$ cat config.mk
export PLATFORM = ihp-sg13g2
export DESIGN_NAME = adder_tree
export DESIGN_NICKNAME = d
export VERILOG_FILES = /design/src/rtl/dspbb_pkg.sv /design/src/rtl/adder_tree_level.sv /design/src/rtl/adder_tree.sv
export SDC_FILE = /design/constraint.sdc
export NUM_CORES = 1
export LEC_CHECK = 0
export CAP_MARGIN = 20
export CORE_MARGIN = 20
export CORE_UTILIZATION = 40
export CTS_CLUSTER_SIZE = 4
export DETAILED_ROUTE_END_ITERATION = 8
export DONT_BUFFER_PORTS = 1
export PLACE_DENSITY = 0.63
export RECOVER_POWER = 100
export SETUP_SLACK_MARGIN = 0.05
export SYNTH_ARGS = -nofsm -noshare
export SYNTH_HDL_FRONTEND = slang
export SYNTH_HIERARCHICAL = 1
export SYNTH_SLANG_ARGS = --single-unit
$ cat constraint.sdc
create_clock -name i_clk -period 2.7 [get_ports i_clk]
set_input_delay 0.81 -clock i_clk [delete_from_list [all_inputs] [get_ports i_clk]]
set_output_delay 0.81 -clock i_clk [all_outputs]
set_load 0.05 [all_outputs]
$ cat src/rtl/dspbb_pkg.sv
// rtl/dspbb_pkg.sv - shared DSP building-block constants and width helpers
package dspbb_pkg;

    // Ceiling log2 for elaboration-time sizing; clog2(1) = 0, clog2(5) = 3.
    function automatic int clog2(input int n);
        int r;
        r = 0;
        for (int i = 0; i < 31; i++) begin
            if ((1 << i) < n) begin
                r = i + 1;
            end
        end
        return r;
    endfunction

    // Full-precision width of a sum of ninputs operands of iwidth bits each.
    function automatic int sum_width(input int iwidth, input int ninputs);
        return iwidth + clog2(ninputs);
    endfunction

    // Number of partial sums held by tree level `level` (level 0 = raw operands).
    function automatic int level_count(input int ninputs, input int level);
        return (ninputs + (1 << level) - 1) >> level;
    endfunction

endpackage

$ cat src/rtl/adder_tree_level.sv
// rtl/adder_tree_level.sv - one registered pairwise-add level of the adder tree
module adder_tree_level #(
    parameter int NIN    = 4,
    parameter int WIDTH  = 16,
    parameter int SIGNED = 0
) (
    input  logic                                  i_clk,
    input  logic                                  i_rst,
    input  logic                                  i_valid,
    input  logic [NIN*WIDTH-1:0]                  i_data,
    output logic                                  o_valid,
    output logic [((NIN+1)/2)*(WIDTH+1)-1:0]      o_data
);

    localparam int NOUT = (NIN + 1) / 2;
    localparam int OW   = WIDTH + 1;
    // An odd operand count is padded with one zero operand so every output
    // is a plain pair sum; the zero extends to zero in either signedness.
    localparam int NPAD = 2 * NOUT;

    logic [NPAD*WIDTH-1:0] padded;
    logic                  valid_d;
    logic                  valid_q;
    logic [NOUT*OW-1:0]    sum_d;
    logic [NOUT*OW-1:0]    sum_q;

    assign padded = (NPAD*WIDTH)'(i_data);

    // One guard bit per level makes overflow impossible in both modes.
    function automatic logic [OW-1:0] extend(input logic [WIDTH-1:0] x);
        return {(SIGNED != 0) ? x[WIDTH-1] : 1'b0, x};
    endfunction

    // Pair sums load only with a valid vector so the last valid result is held.
    always_comb begin
        valid_d = i_valid;
        sum_d   = sum_q;
        if (i_valid) begin
            for (int j = 0; j < NOUT; j++) begin
                sum_d[j*OW +: OW] = extend(padded[(2*j)*WIDTH +: WIDTH])
                                  + extend(padded[(2*j+1)*WIDTH +: WIDTH]);
            end
        end
    end

    // Level registers; reset clears in-flight data and flags immediately.
    always_ff @(posedge i_clk or posedge i_rst) begin
        if (i_rst) begin
            valid_q <= 1'b0;
            sum_q   <= '0;
        end else begin
            valid_q <= valid_d;
            sum_q   <= sum_d;
        end
    end

    assign o_valid = valid_q;
    assign o_data  = sum_q;

endmodule

$ cat src/rtl/adder_tree.sv
// rtl/adder_tree.sv - pipelined N-operand full-precision adder tree
module adder_tree
    import dspbb_pkg::*;
#(
    parameter int NINPUTS = 4,
    parameter int IWIDTH  = 16,
    parameter int SIGNED  = 0,
    localparam int STAGES = clog2(NINPUTS),
    localparam int OWIDTH = sum_width(IWIDTH, NINPUTS)
) (
    input  logic                      i_clk,
    input  logic                      i_rst,
    input  logic                      i_valid,
    input  logic [NINPUTS*IWIDTH-1:0] i_data,
    output logic                      o_valid,
    output logic [OWIDTH-1:0]         o_sum
);

    if (NINPUTS < 2 || NINPUTS > 64 || IWIDTH < 1 || IWIDTH > 32 ||
        (SIGNED != 0 && SIGNED != 1)) begin : g_param_check
        $error("adder_tree: parameter out of range");
    end

    // Level l consumes ceil(NINPUTS/2^l) operands of IWIDTH+l bits and
    // produces half as many (rounded up) sums one bit wider.
    for (genvar l = 0; l < STAGES; l++) begin : g_level
        localparam int NIN_L  = level_count(NINPUTS, l);
        localparam int NOUT_L = level_count(NINPUTS, l + 1);
        localparam int W_L    = IWIDTH + l;

        logic [NIN_L*W_L-1:0]        lvl_data;
        logic                        lvl_valid;
        logic [NOUT_L*(W_L+1)-1:0]   sum;
        logic                        sum_valid;

        if (l == 0) begin : g_first
            assign lvl_data  = i_data;
            assign lvl_valid = i_valid;
        end else begin : g_next
            assign lvl_data  = g_level[l-1].sum;
            assign lvl_valid = g_level[l-1].sum_valid;
        end

        adder_tree_level #(
            .NIN    (NIN_L),
            .WIDTH  (W_L),
            .SIGNED (SIGNED)
        ) u_level (
            .i_clk   (i_clk),
            .i_rst   (i_rst),
            .i_valid (lvl_valid),
            .i_data  (lvl_data),
            .o_valid (sum_valid),
            .o_data  (sum)
        );
    end

    assign o_valid = g_level[STAGES-1].sum_valid;
    assign o_sum   = g_level[STAGES-1].sum;

endmodule

==> results.yml, run 1 <==
global_route:
  antenna_found_initial: 0
  grt_max_degree: 58
  grt.overflow.total: 0
  grtUsageTotal_pct: 6.02
  grt_pass1_wl_um: 21400
  grt_pass1_vias: 3322
sta:
  relSlewSlack_pct: 86.4
  period_share_pct: 85.6
  clock_skew_ps: 6.64
  setup_viol: 0
  fanout_violations: 0
  fin_tns_setup_ps: 0
  hold_viol: 0
  rsz0062_at_grt: "no"
  worst_slew_pin_slew_ps: 341
  period_minus_slack_ps: 2310
  report.final.slew_viol_count: 0
  fin_ws_ps: 389
  max_freq_ghz: 0.433
placement:
  post_dp_cell_area_um2: 7350
  place_inst: 504
  portBuffers: 0
  hpwl_um: 11300
  dp_slack_ps: 148
  gp_congestion: 0.520
die:
  initial_core_util_pct: 41.1
  rows: 35
  core_um2: 17800
  pin_count: 86
  tap-cell-count: 0
  die_x_um: 175
  dieArea_um2: 30800
  die_h_um: 175
clock_tree:
  cts_resized: 0
  clockBufferDepth: 2
  cts_tree: "built"
  ctsHoldBuffers: 0
  clock_sinks: 54
  numCtsBuffers: 9
  htreeDepth: 3
  clk_latency_ps: 230
  cts_setup_buffers: 0
  cts_root_buffer: "buf_4"
  clk_pin_slew_ps: 50
yosys:
  synth_area_um2: 7340
  ys_seq_area_share_pct: 36.0
  synth_top_area_share_pct: 36.0
  post-synth-top-area-cell: "dfrbpq_1"
  syn-mean-instance-area_um2: 14.6
  yosysWarnings: 5
  synth_compound_area_share_pct: 14.6
  muxShareOfSynthArea_pct: 5.93
  synth.area.top_cells: "dfrbpq_1, xnor2_1, nor2_1, a21oi_1, mux2_1"
  synthXorXnorAreaFrac_pct: 18.4
  synthCells: 502
  syn_nets: 569
  yosys.cell_types.count: 29
  synth_simple_gate_area_share_pct: 23.0
  ys_seq_elements: 54
  synth_comb_area_leader: "simple AND/OR/NAND/NOR gates"
critical_path:
  path_class: "in2reg"
  crit_fanout: 5
  required_ps: 2820
  critPathArrivalTime_ps: 2430
  max_stage_delay_ps: 210
  r2r_setup_slack_ps: 820
  start_kind: "primary input"
  crit_chain: "xnor2_1 -> nor4_1 -> a221oi_1 -> and3_1 -> or3_1 -> a21o_1 -> o21ai_1 -> nand3b_1 -> o21ai_1 -> a21o_1"
  crit_family: "compound AO/OA/AOI/OAI gates"
  slowest_stage: "nor4_1"
  critPathBufInv: 0
  critPathCaptureType: "register"
routing:
  vias_per_cell: 6.63
  routed_wl_um: 13500
  wl_metal2_um: 7020
  wl_per_cell_um: 26.2
  drtPass1Iterations: 4
  drc: 0
  drtAntennaViolNets: 0
  routed-wl-metal3_um: 6020
  wl_metal4_um: 438
  routed.top_layer: "Metal4"
  vias: 3415
  drt_iter0_drc: 170
finish:
  drive_gt1_share_pct: 2.91
  design_area_um2: 7480
  nets: 582
  diodes: 0
  syn_to_final_growth_pct: 1.95
  fin_cells: 515
job:
  cap_viol_max_count: 0
outcome:
  status: "completed"
worst_hold_path:
  hp-class: "reg2reg"
power:
  ir_worst_vdd_v: 0.0119
  leakagePower_nw: 673
  power_density_nw_per_um2: 360
[cell usage after synthesis]
cell,instances
a21o_1,11
a21oi_1,53
a221oi_1,6
a22oi_1,6
and2_1,11
and2_2,1
and3_1,6
buf_1,8
buf_4,1
dfrbpq_1,54
inv_1,14
mux2_1,24
nand2_1,38
nand2_2,1
nand2b_1,4
nand3_1,17
nand3b_1,2
nand4_1,12
nor2_1,70
nor2_2,2
nor2b_1,3
nor3_1,11
nor4_1,5
o21ai_1,33
or2_1,11
or2_2,4
or3_1,1
xnor2_1,69
xor2_1,24
[kinds of logic (layout without fill, tap and decap cells)]
group,Yosys count,count (layout)
simple gates,199,199
buf+inv,23,36
xor+xnor,93,93
flops,54,54
compound gates,109,109
mux,24,24
[worst min-delay path, stage by stage (launching register included)]
cell	delay, ps
dfrbpq_1	200
nor2_1	60
a21oi_1	30
[state kept, by name, indices dropped and copies added, names as in the netlist]
register	flops
g_level.u_level/o_data	52
g_level.u_level/o_valid	2
[placed cells by master (no fill, tap or decap), types with 2 or more instances in the layout]
master     n
a21o_1    11
a21oi_1   53
a221oi_1   6
a22oi_1    6
and2_1    12
and3_1     6
buf_1     11
buf_4      9
dfrbpq_1  54
inv_1     16
mux2_1    24
nand2_1   38
nand2b_1   4
nand3_1   17
nand3b_1   2
nand4_1   12
nor2_1    71
nor2b_1    3
nor3_1    11
nor4_1     5
o21ai_1   33
or2_1     11
or2_2      4
xnor2_1   69
xor2_1    24
[path summary, 6_finish.rpt]
check	cells past startpoint	from	to
worst max-delay path	10	i_data[6]	g_level[0].u_level/o_data[16]$_DFFE_PP0P_
max in group asynchronous	3	i_rst	g_level[0].u_level/o_data[19]$_DFFE_PP0P_
min in group asynchronous	1	i_rst	g_level[1].u_level/o_data[9]$_DFFE_PP0P_
worst max register to register	11	g_level[0].u_level/o_data[4]$_DFFE_PP0P_	g_level[1].u_level/o_data[17]$_DFFE_PP0P_
worst min register to register	2	g_level[0].u_level/o_data[10]$_DFFE_PP0P_	g_level[0].u_level/o_data[10]$_DFFE_PP0P_
worst min-delay path	2	g_level[0].u_level/o_data[10]$_DFFE_PP0P_	g_level[0].u_level/o_data[10]$_DFFE_PP0P_
[routing by layer]
| layer | vias to the layer above | track usage (%) |
|---|---|---|
| Metal1 | 1798 | - |
| Metal2 | 1534 | 15.1 |
| Metal3 | 83 | 9.54 |
| Metal4 | 0 | 0.0736 |
| Metal5 | - | 0 |
[metrics by stage]
| stage | utilization, % | hold WS [ps] | power [mW] |
|---|---|---|---|
| finish | 41.9 | 326 | 2.69 |
| global route | 41.9 | 346 | 2.87 |
| CTS | 42.0 | 331 | 2.74 |
| detailed placement | 41.2 | 314 | 2.44 |
| global placement | 41.2 | 311 | 2.41 |
| floorplan | - | 195 | 2.28 |
[cell type report]
| cell class | count | area, um^2 |
|---|---|---|
| clock inverters | 2 | 10.9 |
| inverters | 14 | 76.2 |
| repair buffers | 11 | 79.8 |
| fillers | 1133 | 10400 |
| flip-flops and latches | 54 | 2650 |
| clock buffers | 9 | 131 |
| multi-input cells | 425 | 4540 |
[power by group]
| part | internal [mW] | switching [mW] |
|---|---|---|
| logic | 0.351 | 0.307 |
| registers | 1.38 | 0.366 |
| clock network | 0.125 | 0.162 |
Power figures use the tool's default switching activity.
==> run 2, diff against run 1 <==
--- a/config.mk
+++ b/config.mk
@@ -11,6 +11,7 @@
 export CTS_CLUSTER_SIZE = 4
 export DETAILED_ROUTE_END_ITERATION = 8
 export DONT_BUFFER_PORTS = 1
+export GPL_ROUTABILITY_DRIVEN = 0
 export PLACE_DENSITY = 0.63
 export RECOVER_POWER = 100
 export SETUP_SLACK_MARGIN = 0.05
==> constraint.sdc (replaced) <==
create_clock -name i_clk -period 2.7 [get_ports i_clk]
set_input_delay 0.135 -clock i_clk [delete_from_list [all_inputs] [get_ports i_clk]]
set_output_delay 0.135 -clock i_clk [all_outputs]
set_load 0.05 [all_outputs]
==> results.yml, run 2 (synthesized netlist as in run 1, its figures left out) <==
outcome:
  status: "complete, but fails checks"
  violations: "hold timing"
die:
  tap-cell-count: 0
  pin_count: 86
  dieArea_um2: 30800
  initial_core_util_pct: 41.1
  die_x_um: 175
  rows: 35
  core_um2: 17800
  die_h_um: 175
finish:
  diodes: 0
  nets: 583
  n_fill_cell: 1125
  largest_reg_flops: 52
  drive_gt1_share_pct: 2.91
  final_cell_mix: "nor2_1, xnor2_1, dfrbpq_1, a21oi_1, nand2_1"
  design_area_um2: 7500
  utilization_pct: 42.0
  final_common_cell: "nor2_1"
  syn_to_final_growth_pct: 2.18
clock_tree:
  cts_root_buffer: "buf_4"
  cts_tree: "built"
  cts_resized: 0
  clock_sinks: 54
  clk_latency_ps: 230
  clk_pin_slew_ps: 50
  clockBufferDepth: 2
  numCtsBuffers: 9
  htreeDepth: 3
global_route:
  antenna_found_initial: 0
  grtUsageTotal_pct: 6.05
  grt_pass1_vias: 3307
  grt.metal4_usage_pct: 0
  grt_max_degree: 57
  grt_util_metal2_pct: 14.9
  use_metal3_pct: 9.90
  grt_pass1_wl_um: 21200
  grt.busiest_layer: "Metal2"
  grt.overflow.total: 0
placement:
  post_dp_cell_area_um2: 7350
  portBuffers: 0
  hpwl_um: 11200
sta:
  max_freq_ghz: 0.553
  hold_viol: 13
  fin_tns_setup_ps: 0
  report.final.slew_viol_count: 0
  period_share_pct: 67.0
  relSlewSlack_pct: 85.0
  hold_slack_ps: -18.3
  rsz0062_at_grt: "no"
  clock_skew_ps: 4.62
  fanout_violations: 0
  period_minus_slack_ps: 1810
  setup_viol: 0
  worst_slew_pin_slew_ps: 377
critical_path:
  cpMostUsedCell: "nand4_1"
  crit_chain: "nor2_1 -> nor3_1 -> nand4_1 -> nand4_1 -> o21ai_1 -> nand4_1 -> nand4_1 -> nand3_1 -> nand3_1 -> o21ai_1 -> mux2_1"
  reg2regPathDepth: 11
  critPathArrivalTime_ps: 1930
  crit_fanout: 6
  required_ps: 2820
  critPathCaptureType: "register"
  slowest_stage: "dfrbpq_1"
  max_stage_delay_ps: 260
  r2r_setup_slack_ps: 890
  path_class: "reg2reg"
  start_kind: "register"
routing:
  wl_per_cell_um: 26.3
  drt_iter0_drc: 151
  vias: 3345
  routed_wl_um: 13500
  drtPass1Iterations: 4
  drc: 0
  wl_metal4_um: 305
  drtAntennaViolNets: 0
  routed-wl-metal3_um: 6160
  wl_metal2_um: 7070
  vias_per_cell: 6.48
worst_hold_path:
  min_path_cells: 1
  hp-class: "in2reg"
power:
  power_mw: 2.69
  leakagePower_nw: 674
  power_density_nw_per_um2: 359
  ir_worst_vdd_v: 0.00170
job:
  cap_viol_max_count: 0
run 2: cell count changes in the layout (fill, tap and decap cells not counted):
| cell | delta |
|---|---|
| dlygate4sd3_1 | +1 |
run 2: metrics by stage:
| stage | cells | setup WS, ps |
|---|---|---|
| finish | 516 | 890 |
| global route | 516 | 723 |
| CTS | 516 | 906 |
| detailed placement | 504 | 879 |
| global placement | 504 | 940 |
| floorplan | 502 | 1120 |
run 2: worst max-delay path, delay by kind of cell, from the launching register on:
family | cells | cell delay (ps)
and+or+nand+nor | 8 | 1090
DFF | 1 | 260
AOI/OAI and AO/OA | 2 | 240
muxes | 1 | 110
run 2: final cells by class:
| type | count | area, um^2 | area share (%) |
|---|---|---|---|
| clock buffers | 9 | 131 | 1.74 |
| clock inverters | 2 | 10.9 | 0.145 |
| inverters | 14 | 76.2 | 1.02 |
| multi-input cells | 425 | 4540 | 60.5 |
| flip-flops and latches | 54 | 2650 | 35.3 |
| repair buffers | 12 | 96.2 | 1.28 |
run 2: repair_timing:
item | CTS | global route
endpoints found under the hold margin | 2 | 0
setup buffers | 0 | 0
hold buffers | 1 | 0
run 2: final timing paths:
path	startpoint	end
min reg2reg	g_level[0].u_level/o_valid$_DFF_PP0_	g_level[1].u_level/o_data[6]$_DFFE_PP0P_
max	g_level[0].u_level/o_data[21]$_DFFE_PP0P_	g_level[1].u_level/o_data[17]$_DFFE_PP0P_
max in group asynchronous	i_rst	g_level[0].u_level/o_data[8]$_DFFE_PP0P_
min	i_valid	g_level[0].u_level/o_data[15]$_DFFE_PP0P_
min in group asynchronous	i_rst	g_level[1].u_level/o_data[9]$_DFFE_PP0P_
max reg2reg	g_level[0].u_level/o_data[21]$_DFFE_PP0P_	g_level[1].u_level/o_data[17]$_DFFE_PP0P_
run 2: layer usage:
metal   up-vias  share of wire (%)
Metal3       60                 45
Metal5        -              0.044
Metal4        2                2.3
Metal2     1492                 52
Metal1     1791                  -
run 2: power by group:
part / total (mW) / internal (mW) / switching [mW]
logic: 0.662 / 0.352 / 0.309
clock network: 0.289 / 0.125 / 0.164
registers: 1.74 / 1.38 / 0.362
